===== src/rtl/serial_add_arbiter.sv =====
// Bit-serial adder shared between two round-robin requesters.
// Operands are added LSB-first, one bit per cycle, through a single full-add datapath.
module serial_add_arbiter #(
    parameter int unsigned WIDTH = 8
) (
    input  logic             clk,
    input  logic             rst_n,
    input  logic             req0,
    input  logic [WIDTH-1:0] a0,
    input  logic [WIDTH-1:0] b0,
    input  logic             req1,
    input  logic [WIDTH-1:0] a1,
    input  logic [WIDTH-1:0] b1,
    output logic             gnt0,
    output logic             gnt1,
    output logic             busy,
    output logic             done,
    output logic             done_id,
    output logic [WIDTH-1:0] sum,
    output logic             cout
);

    localparam int unsigned CntW = (WIDTH > 2) ? $clog2(WIDTH) : 1;
    localparam logic [CntW-1:0] LastBit = CntW'(WIDTH - 1);

    typedef enum logic [1:0] {StIdle, StRun, StDone} state_e;

    state_e           state_q;
    logic [WIDTH-1:0] a_sh_q;
    logic [WIDTH-1:0] b_sh_q;
    logic [WIDTH-1:0] res_q;
    logic             carry_q;
    logic [CntW-1:0]  cnt_q;
    logic             owner_q;
    logic             last_id_q;

    // Shared datapath: two half adders and an OR form one full-add bit.
    logic p, g1, s, g2, carry_next;
    logic [WIDTH-1:0] res_next;

    always_comb begin
        p          = a_sh_q[0] ^ b_sh_q[0];
        g1         = a_sh_q[0] & b_sh_q[0];
        s          = p ^ carry_q;
        g2         = p & carry_q;
        carry_next = g1 | g2;
        res_next   = {s, res_q[WIDTH-1:1]};
    end

    // Requester 0 wins unless only requester 1 asks, or both ask and 0 was served last.
    logic pick1;
    assign pick1 = req1 && (!req0 || !last_id_q);

    always_ff @(posedge clk or negedge rst_n) begin
        if (!rst_n) begin
            state_q   <= StIdle;
            a_sh_q    <= '0;
            b_sh_q    <= '0;
            res_q     <= '0;
            carry_q   <= 1'b0;
            cnt_q     <= '0;
            owner_q   <= 1'b0;
            last_id_q <= 1'b1;
            gnt0      <= 1'b0;
            gnt1      <= 1'b0;
            busy      <= 1'b0;
            done      <= 1'b0;
            done_id   <= 1'b0;
            sum       <= '0;
            cout      <= 1'b0;
        end else begin
            unique case (state_q)
                StIdle: begin
                    if (req0 || req1) begin
                        a_sh_q    <= pick1 ? a1 : a0;
                        b_sh_q    <= pick1 ? b1 : b0;
                        res_q     <= '0;
                        carry_q   <= 1'b0;
                        cnt_q     <= '0;
                        owner_q   <= pick1;
                        last_id_q <= pick1;
                        gnt0      <= !pick1;
                        gnt1      <= pick1;
                        busy      <= 1'b1;
                        state_q   <= StRun;
                    end
                end
                StRun: begin
                    gnt0    <= 1'b0;
                    gnt1    <= 1'b0;
                    a_sh_q  <= a_sh_q >> 1;
                    b_sh_q  <= b_sh_q >> 1;
                    res_q   <= res_next;
                    carry_q <= carry_next;
                    cnt_q   <= cnt_q + 1'b1;
                    if (cnt_q == LastBit) begin
                        sum     <= res_next;
                        cout    <= carry_next;
                        done_id <= owner_q;
                        done    <= 1'b1;
                        state_q <= StDone;
                    end
                end
                StDone: begin
                    done    <= 1'b0;
                    busy    <= 1'b0;
                    carry_q <= 1'b0;
                    cnt_q   <= '0;
                    state_q <= StIdle;
                end
                default: state_q <= StIdle;
            endcase
        end
    end

endmodule

===== config.mk =====
export PLATFORM = ihp-sg13g2
export DESIGN_NAME = serial_add_arbiter
export DESIGN_NICKNAME = d
export VERILOG_FILES = /design/src/rtl/serial_add_arbiter.sv
export SDC_FILE = /design/constraint.sdc
export NUM_CORES = 1
export LEC_CHECK = 0
export BUFFER_PORTS_ARGS = -buffer_cell sg13g2_buf_2
export CORE_MARGIN = 20
export CORE_UTILIZATION = 50
export CTS_CLUSTER_SIZE = 8
export DETAILED_ROUTE_END_ITERATION = 10
export PLACE_DENSITY = 0.86
export SLEW_MARGIN = 25
export SYNTH_ARGS = -nofsm -noshare
export SYNTH_HDL_FRONTEND = slang
export SYNTH_SLANG_ARGS = --single-unit
export TNS_END_PERCENT = 20

===== constraint.sdc =====
create_clock -name clk -period 2.5 [get_ports clk]
set_input_delay 0.5 -clock clk [delete_from_list [all_inputs] [get_ports clk]]
set_output_delay 0.5 -clock clk [all_outputs]
set_load 0.1 [all_outputs]

==> results_dict.tcl, run 1 <==
set metrics [dict create \
    path_cells "buf_1 > buf_1 > nand2b_1 > and3_1 > a21oi_1 > a22oi_1" \
    ir_drop_v 0.006071 \
    syn_to_final_growth_pct 16.08 \
    finalNetCount 304 \
    fanout_violations 0 \
    wl_metal3_um 3146 \
    p_sw_frac 0.3265 \
    cts.sinks 45 \
    skew_ps 3.726 \
    wl_per_cell_um 25.54 \
    crit_path_end_kind "register" \
    layout_min_cycle_time_ps 1312 \
    grt_overflow_total 0 \
    power_frac_comb 0.346 \
    portBuffers 49 \
    synthesis.area_sq_um 3758 \
    p_per_area_nw_per_um2 638.4 \
    dp_hpwl_um 5518 \
    synth_cell_types 25 \
    cts_resized 0 \
    cts_root_buf "buf_4" \
    internal_power_mw 1.875 \
    clkPwrFrac 0.100 \
    status "finished, final reports clean" \
    dieArea_sq_um 16050 \
    wl_metal4_um 126 \
    hold_slack_ps 292.0 \
    grt_pass1_vias 1748 \
    holdCritStartpoint "b_sh_q[7]$_DFFE_PN0P_" \
    start_util 0.5230 \
    drc 0 \
    p_seq_frac 0.553 \
    critPathLaunchType "register" \
    netlist_instances 202 \
    required_ps 2600 \
    critical_path_buf_inv_count 2 \
    fin_crit_sh 0.5248 \
    post-cts-setup-buffer-count 0 \
    slew_headroom 0.8624 \
    insertion_delay_ps 220 \
    slowest_stage "nand2b_1" \
    slowest_delay_ps 240 \
    n_fill_cell 371 \
    tap_cells 0 \
    pre_cts_ws_ps 1017 \
    cp_top_family "simple AND/OR/NAND/NOR gates" \
    tritoncts "built" \
    synth-seq-cells 45 \
    metal2_length_um 3598 \
    finalMaxSlewViolations 0 \
    r2r_slack_ps 1190 \
    htreeDepth 3 \
    ff2ff_path_depth 6 \
    hold_viol 0 \
    fmax_mhz 762.3 \
    p_leak_nw 200.1 \
    syn_avg_cell_area_sq_um 18.60 \
    antenna_found_initial 0 \
    drive_above_1_share 0.2193 \
    grt_use_total 0.06190 \
    worstReg2RegStart "state_q[0]$_DFFE_PN0P_" \
    setup_viol 0 \
    die_x_um 126.7 \
    highest_layer "Metal4" \
    rsz0062_at_grt "false" \
    r2r-end "a_sh_q[3]$_DFFE_PN0P_" \
    path_common_cell "buf_1" \
    die_h_um 126.7 \
    cts.path.max_buffers 2 \
    arrival_ps 1410 \
    seq_area_frac_synth 0.5868 \
    p_sw_mw 0.9091 \
    tightest_slew_ps 345.1 \
    synth-main-ff-cell "dfrbpq_1" \
    drt-total-wl_um 6871 \
    critical_path_class "reg2reg" \
    num_vias 1632 \
    dr.pass1.iters 4 \
    final_core_util 0.6071 \
    yosys_warnings 1 \
    syn_nets 238 \
    cts_buffers 9 \
    grt_max_degree 9 \
    whs_endpoint "b_sh_q[7]$_DFFE_PN0P_" \
    core_area_sq_um 7185 \
    rows 22 \
    place_congestion 0.5570 \
    hp-class "reg2reg" \
    vias_per_cell 6.067 \
    drtAntennaViolNets 0 \
    drv_cap 0 \
    ioPinCount 50 \
    antennaDiodeCount 0 \
    hold_depth 2 \
    cts_hold_buffers 0 \
    grt_first_pass_wirelength_um 10960 \
    setup_tns_ps 0 \
    clkTransAtPathRegs_ps 40 \
    worstPathMaxFanout 8 \
    setup_ws_ps 1188 \
    p_total_mw 2.785 \
    drt_iter0_markers 92 \
]
[cell families after synthesis]
kind of cell | count (synthesis) | share of synthesized area
AO/OA/AOI/OAI | 65 | 0.1833
XOR/XNOR | 2 | 0.007727
buffers and inverters | 35 | 0.06568
flip-flops | 45 | 0.5868
multiplexers | 9 | 0.04347
AND/OR/NAND/NOR | 46 | 0.1130
[flip-flops by register name, indices dropped and copies added (netlist names)]
signal,count
done,1
cnt_q,3
cout,1
sum,8
last_id_q,1
gnt0,1
gnt1,1
res_q,7
done_id,1
busy,1
state_q,2
a_sh_q,8
carry_q,1
b_sh_q,8
owner_q,1
[worst reg2reg max path, stage by stage (launching register included)]
cell and delay (ps):
dfrbpq_1 190, buf_1 180, buf_1 200, nand2b_1 240, and3_1 220, a21oi_1 110
a22oi_1 60
[layout by cell type, fill, tap and decap left out, drive strengths merged, types with 4 or more instances in the layout]
cell / synthesis / routed
buf: 14 / 78
dfrbpq: 45 / 45
inv: 21 / 24
a22oi: 19 / 19
o21ai: 18 / 18
a21oi: 14 / 14
nor2: 12 / 12
mux2: 9 / 9
nand3b: 8 / 8
a221oi: 8 / 8
nand2: 7 / 7
a21o: 6 / 6
nand3: 4 / 4
and2: 4 / 4
[layer usage]
| layer | up-vias | GRT usage |
|---|---|---|
| Metal5 | - | 0 |
| Metal4 | 0 | 0 |
| Metal3 | 23 | 0.09642 |
| Metal1 | 883 | - |
| Metal2 | 726 | 0.1592 |
[power groups by stage]
stage	Sequential (mW)	Clock (mW)	Combinational, mW
after floorplan	1.79	0	0.485
final	1.54	0.280	0.964
after detailed placement	1.55	0	0.968
after CTS	1.55	0.293	0.969
after global placement	1.55	0	0.942
after global routing	1.57	0.315	1.05
[worst max-delay path by stage]
| stage | startpoint | endpoint | slack [ps] | depth (start not counted) |
|---|---|---|---|---|
| 2_1_floorplan | req1 | gnt1$_DFFE_PN0P_ | 1210 | 6 |
| 3_3_place_gp | req0 | res_q[7]$_DFFE_PN0P_ | 1060 | 7 |
| 3_5_place_dp | req0 | res_q[4]$_DFFE_PN0P_ | 1020 | 7 |
| 4_1_cts | state_q[0]$_DFFE_PN0P_ | b_sh_q[4]$_DFFE_PN0P_ | 1190 | 6 |
| 5_1_grt | state_q[0]$_DFFE_PN0P_ | b_sh_q[4]$_DFFE_PN0P_ | 1090 | 6 |
| 6_report | state_q[0]$_DFFE_PN0P_ | a_sh_q[3]$_DFFE_PN0P_ | 1190 | 6 |
[synthesized netlist by cell type, drive strengths merged (4+ instances only)]
cell type	count	area [sq um]
nand3	4	36.29
a21oi	14	127.0
inv	21	114.3
mux2	9	163.3
buf	14	132.5
nand2	7	50.80
dfrbpq	45	2204
a22oi	19	206.1
o21ai	18	163.3
nor2	12	87.09
and2	4	36.29
nand3b	8	101.6
a21o	6	76.20
a221oi	8	116.1
[cell type report]
cell class	count	area, sq um	share of cell area
Inverter	21	114.3	0.02621
Multi-Input combinational cell	122	1306	0.2995
Sequential cell	45	2205	0.5054
Clock buffer	9	130.6	0.02995
Timing Repair Buffer	69	589.7	0.1352
Clock inverter	3	16.33	0.003744
[stage by stage]
stage / instance area, sq um / instances
CTS: 4362 / 269
global placement: 4215 / 257
detailed placement: 4215 / 257
floorplan: 3758 / 202
global route: 4362 / 269
finish: 4362 / 269
(Power assumes the default switching activity.)
==> run 2: changes to the inputs <==
- CORE_UTILIZATION: 50 -> 49
- PLACE_DENSITY: 0.86 -> 0.88
- clock period: 2.5 -> 1.2 ns (I/O delays scaled with it)
==> run 2 against run 1 <==
Effect of this change:
- sequential power up 110%
- register-to-register slack got worse by 1000 ps
- count of clock-buffer cells in the layout unchanged
- critical path type unchanged
==> results_dict.tcl, run 2 (synthesized netlist as in run 1, its figures left out) <==
set metrics [dict create \
    power_frac_comb 0.349 \
    final_core_util 0.6124 \
    grt_max_degree 9 \
    core_area_sq_um 7265 \
    cts_resized 0 \
    crit_path_end_kind "register" \
    hold_viol 0 \
    portBuffers 49 \
    cts.sinks 45 \
    drt-total-wl_um 7013 \
    pre_cts_ws_ps 48.97 \
    num_vias 1662 \
    drtAntennaViolNets 0 \
    dpl_cell_area_sq_um 4302 \
    cts_root_buf "buf_4" \
    ioPinCount 50 \
    top_regs "a_sh_q: 8 flops, b_sh_q: 8 flops, sum: 8 flops" \
    n_fill_cell 352 \
    final_cell_area_sq_um 4449 \
    syn_to_final_growth_pct 18.40 \
    slew_headroom 0.8744 \
    grt_overflow_total 0 \
    post-cts-setup-buffer-count 0 \
    final_cell_mix "buf_2 (52), dfrbpq_1 (45), buf_1 (25)" \
    critical_path_class "reg2reg" \
    p_leak_nw 206.3 \
    drc 0 \
    finalMaxSlewViolations 0 \
    ir_drop_v 0.02541 \
    wl_metal4_um 209 \
    grt_use_total 0.06205 \
    p_sw_mw 1.910 \
    htreeDepth 3 \
    p_seq_frac 0.549 \
    rsz0062_at_grt "false" \
    p_per_area_nw_per_um2 1313 \
    regArea_sq_um 2205 \
    vias_per_cell 5.978 \
    multi_input_area_sq_um 1306 \
    dr.pass1.iters 4 \
    layout_min_cycle_time_ps 1056 \
    skew_ps 3.307 \
    drive_above_1_share 0.2266 \
    internal_power_mw 3.932 \
    wl_metal3_um 3069 \
    required_ps 1280 \
    hp-class "in2reg" \
    setup_viol 0 \
    antenna_found_initial 0 \
    die_x_um 127.6 \
    dieArea_sq_um 16270 \
    fmax_mhz 947.2 \
    rows 22 \
    tightest_slew_ps 315.0 \
    drt_iter0_markers 111 \
    cts_buffers 9 \
    setup_tns_ps 0 \
    grt_pass1_vias 1689 \
    p_sw_frac 0.3269 \
    die_h_um 127.6 \
    worstPathMaxFanout 7 \
    insertion_delay_ps 230 \
    start_util 0.5172 \
    fin_crit_sh 0.8798 \
    wl_per_cell_um 25.23 \
    cts.path.max_buffers 2 \
    metal2_length_um 3734 \
    arrival_ps 1140 \
    place_congestion 0.5577 \
    cts_hold_buffers 0 \
    fanout_violations 0 \
    clkTransAtPathRegs_ps 50 \
    drv_cap 0 \
    status "finished, final reports clean" \
    antennaDiodeCount 0 \
    critPathLaunchType "register" \
    finalNetCount 313 \
    clkPwrFrac 0.102 \
    dp_hpwl_um 5753 \
    tap_cells 0 \
    tritoncts "built" \
    layout_commonest_cell "buf_2" \
    grt_first_pass_wirelength_um 10820 \
    setup_ws_ps 144.3 \
]
-- run 2: cell count changes in the layout (fill, tap and decap cells not counted), sizes merged --
| cell | before | now |
|---|---|---|
| buf | 78 | 87 |
-- run 2: layout make-up --
| type | instances | share of cell area |
|---|---|---|
| Clock buffer | 9 | 0.02936 |
| Sequential cell | 45 | 0.4955 |
| Clock inverter | 3 | 0.003670 |
| Timing Repair Buffer | 78 | 0.1521 |
| Inverter | 21 | 0.02569 |
| Multi-Input combinational cell | 122 | 0.2936 |
-- run 2: worst paths after layout --
path / start / end / slack (ps) / cells past startpoint
worst min-delay path: a0[7] / a_sh_q[7]$_DFFE_PN0P_ / 210 / 3
worst max register to register: last_id_q$_DFFE_PN1P_ / b_sh_q[6]$_DFFE_PN0P_ / 140 / 5
max in group asynchronous: rst_n / carry_q$_DFFE_PN0P_ / 660 / 3
worst min register to register: cout$_DFFE_PN0P_ / cout$_DFFE_PN0P_ / 290 / 2
worst max-delay path: last_id_q$_DFFE_PN1P_ / b_sh_q[6]$_DFFE_PN0P_ / 140 / 5
min in group asynchronous: rst_n / b_sh_q[7]$_DFFE_PN0P_ / 240 / 1
-- run 2: routing by layer --
metal,vias to the layer above,share of wire,global-route usage
Metal5,-,0,0
Metal1,899,-,-
Metal3,46,0.44,0.09529
Metal2,717,0.53,0.1610
Metal4,0,0.030,0
-- run 2: worst max-delay path, cell delays in order (launching register included) --
cell      delay [ps]
dfrbpq_1         200
nand2b_1         140
and2_1           210
buf_1            130
o21ai_1           70
a221oi_1         150
-- run 2: metrics by stage --
stage	std cells	hold slack (ps)	total power, mW
CTS	278	198.2	5.873
detailed placement	266	282.1	5.278
floorplan	202	263.4	4.743
global placement	266	273.2	5.187
global route	278	200.7	6.157
finish	278	208.8	5.842
-- run 2: power by group through the flow --
stage          clock network (mW)  logic (mW)  registers [mW]
6_report                    0.597        2.04            3.21
3_3_place_gp                    0        1.97            3.22
5_1_grt                     0.680        2.22            3.25
2_1_floorplan                   0        1.01            3.73
3_5_place_dp                    0        2.04            3.24
4_1_cts                     0.615        2.05            3.21
==> run 3: changes to the inputs <==
- clock period: 1.2 -> 0.9 ns (I/O delays scaled with it)
==> run 3 against run 2 <==
Effect of this change:
- first-iteration DRC count rose by 36%
- maximum frequency is 14% higher
- non-clock buffer count rose by 17
- critical path depth unchanged
- the run now ends with setup timing unresolved
- clock power is 34% higher
- utilization up 4.1 points
- flip-flop and latch count stayed put
- sequential power grew 33%
- sequential share of layout area is 3.0 points lower
- largest power group unchanged
- die area unchanged
==> results_dict.tcl, run 3 (synthesized netlist as in run 1, its figures left out) <==
set metrics [dict create \
    required_ps 990 \
    wl_per_cell_um 26.37 \
    hp-class "in2reg" \
    portBuffers 49 \
    path_cells "buf_2 > nand2b_1 > and3_2 > a21oi_2 > a22oi_1" \
    finalMaxSlewViolations 0 \
    drtAntennaViolNets 0 \
    cts_buffers 9 \
    dr.pass1.iters 4 \
    highest_layer "Metal4" \
    num_vias 1786 \
    metal2_length_um 4371 \
    antenna_found_initial 0 \
    p_leak_nw 189.7 \
    wl_metal4_um 270 \
    slew_headroom 0.9137 \
    final_cell_area_sq_um 4745 \
    n_fill_cell 357 \
    tap_cells 0 \
    rsz0062_at_grt "true" \
    violations "setup timing" \
    setup_ws_ps -28.57 \
    skew_ps 5.352 \
    drive_above_1_share 0.3186 \
    grt_use_total 0.06719 \
    r2r_slack_ps -30 \
    ir_drop_v 0.01249 \
    dieArea_sq_um 16270 \
    cts.path.max_buffers 2 \
    htreeDepth 3 \
    wl_metal3_um 3136 \
    layout_min_cycle_time_ps 928.6 \
    final_cell_mix "buf_2 (59), dfrbpq_1 (43), buf_1 (26)" \
    drc 0 \
    worstPathMaxFanout 6 \
    dp_hpwl_um 6027 \
    ioPinCount 50 \
    slowest_delay_ps 220 \
    syn_to_final_growth_pct 26.27 \
    die_x_um 127.6 \
    cts_root_buf "buf_4" \
    tritoncts "built" \
    setup_viol 9 \
    critical_path_buf_inv_count 1 \
    critical_path_class "reg2reg" \
    regArea_sq_um 2208 \
    vias_per_cell 6.054 \
    antennaDiodeCount 0 \
    multi_input_area_sq_um 1361 \
    drt-total-wl_um 7779 \
    top_regs "a_sh_q: 8 flops, b_sh_q: 8 flops, sum: 8 flops" \
    critPathLaunchType "register" \
    grt_overflow_total 0 \
    drv_cap 0 \
    crit_path_end_kind "register" \
    slowest_stage "and3_2" \
    fanout_violations 0 \
    cts.sinks 45 \
    setup_tns_ps -75.98 \
    core_area_sq_um 7265 \
    place_congestion 0.5501 \
    grt_pass1_vias 1832 \
    tightest_slew_ps 216.5 \
    die_h_um 127.6 \
    status "finished, violations left" \
    cp_top_family "simple AND/OR/NAND/NOR gates" \
    clkTransAtPathRegs_ps 50 \
    rows 22 \
    fin_crit_sh 1.032 \
    arrival_ps 1020 \
    hold_viol 0 \
    start_util 0.5172 \
    dpl_cell_area_sq_um 4445 \
    insertion_delay_ps 230 \
    finalNetCount 330 \
    grt_first_pass_wirelength_um 11900 \
    fmax_mhz 1077 \
    drt_iter0_markers 151 \
    p_per_area_nw_per_um2 1733 \
    layout_commonest_cell "buf_2" \
    grt_max_degree 9 \
]
-- run 3: cell types whose count changed in the layout (fill, tap and decap cells not counted), sizes merged --
cell / before / now
buf: 87 / 104
-- run 3: what timing repair did --
item,in CTS,in global routing
setup buffers,4,0
pin swaps,5,6
hold buffers,0,0
endpoints found under the setup margin,31,40
gates resized for setup,15,12
-- run 3: worst reg2reg max path, delay by kind of cell, from the launching register on --
kind | cells | stage delay (ps)
and+or+nand+nor | 2 | 290
DFF | 1 | 210
buffers and inverters | 1 | 110
AOI/OAI and AO/OA | 2 | 170
-- run 3: area by class of cell --
| cell class | instances | area share |
|---|---|---|
| repair buffers | 95 | 0.1927 |
| flip-flops and latches | 45 | 0.4654 |
| inverters | 21 | 0.02409 |
| multi-input cells | 122 | 0.2868 |
| clock inverters | 3 | 0.003442 |
| clock buffers | 9 | 0.02753 |
-- run 3: final timing paths --
kind | from | end | depth (start not counted)
min in group asynchronous | rst_n | b_sh_q[1]$_DFFE_PN0P_ | 1
hold reg to reg | cout$_DFFE_PN0P_ | cout$_DFFE_PN0P_ | 2
setup reg to reg | state_q[0]$_DFFE_PN0P_ | a_sh_q[3]$_DFFE_PN0P_ | 5
max in group asynchronous | rst_n | res_q[4]$_DFFE_PN0P_ | 3
setup / recovery | state_q[0]$_DFFE_PN0P_ | a_sh_q[3]$_DFFE_PN0P_ | 5
hold / removal | b1[0] | b_sh_q[0]$_DFFE_PN0P_ | 3
-- run 3: through the flow --
stage	hold WS [ps]	total power [mW]	cells	utilization	worst slack (ps)
after floorplan	263.4	6.368	202	-	-88.70
after global routing	145.6	8.616	295	0.6531	-89.89
final	153.8	8.225	295	0.6531	-28.57
after global placement	274.1	7.065	279	0.6119	-43.70
after detailed placement	279.9	7.216	279	0.6119	-131.8
after CTS	150.4	8.127	295	0.6454	-10.11
-- run 3: metal layers --
layer | track usage | vias to the layer above
Metal1 | - | 934
Metal2 | 0.1763 | 809
Metal3 | 0.09862 | 43
Metal4 | 0.004107 | 0
Metal5 | 0 | -
-- run 3: power breakdown --
group          internal [mW]  switching [mW]
clock                  0.377           0.423
sequential              3.95           0.330
combinational           1.18            1.97
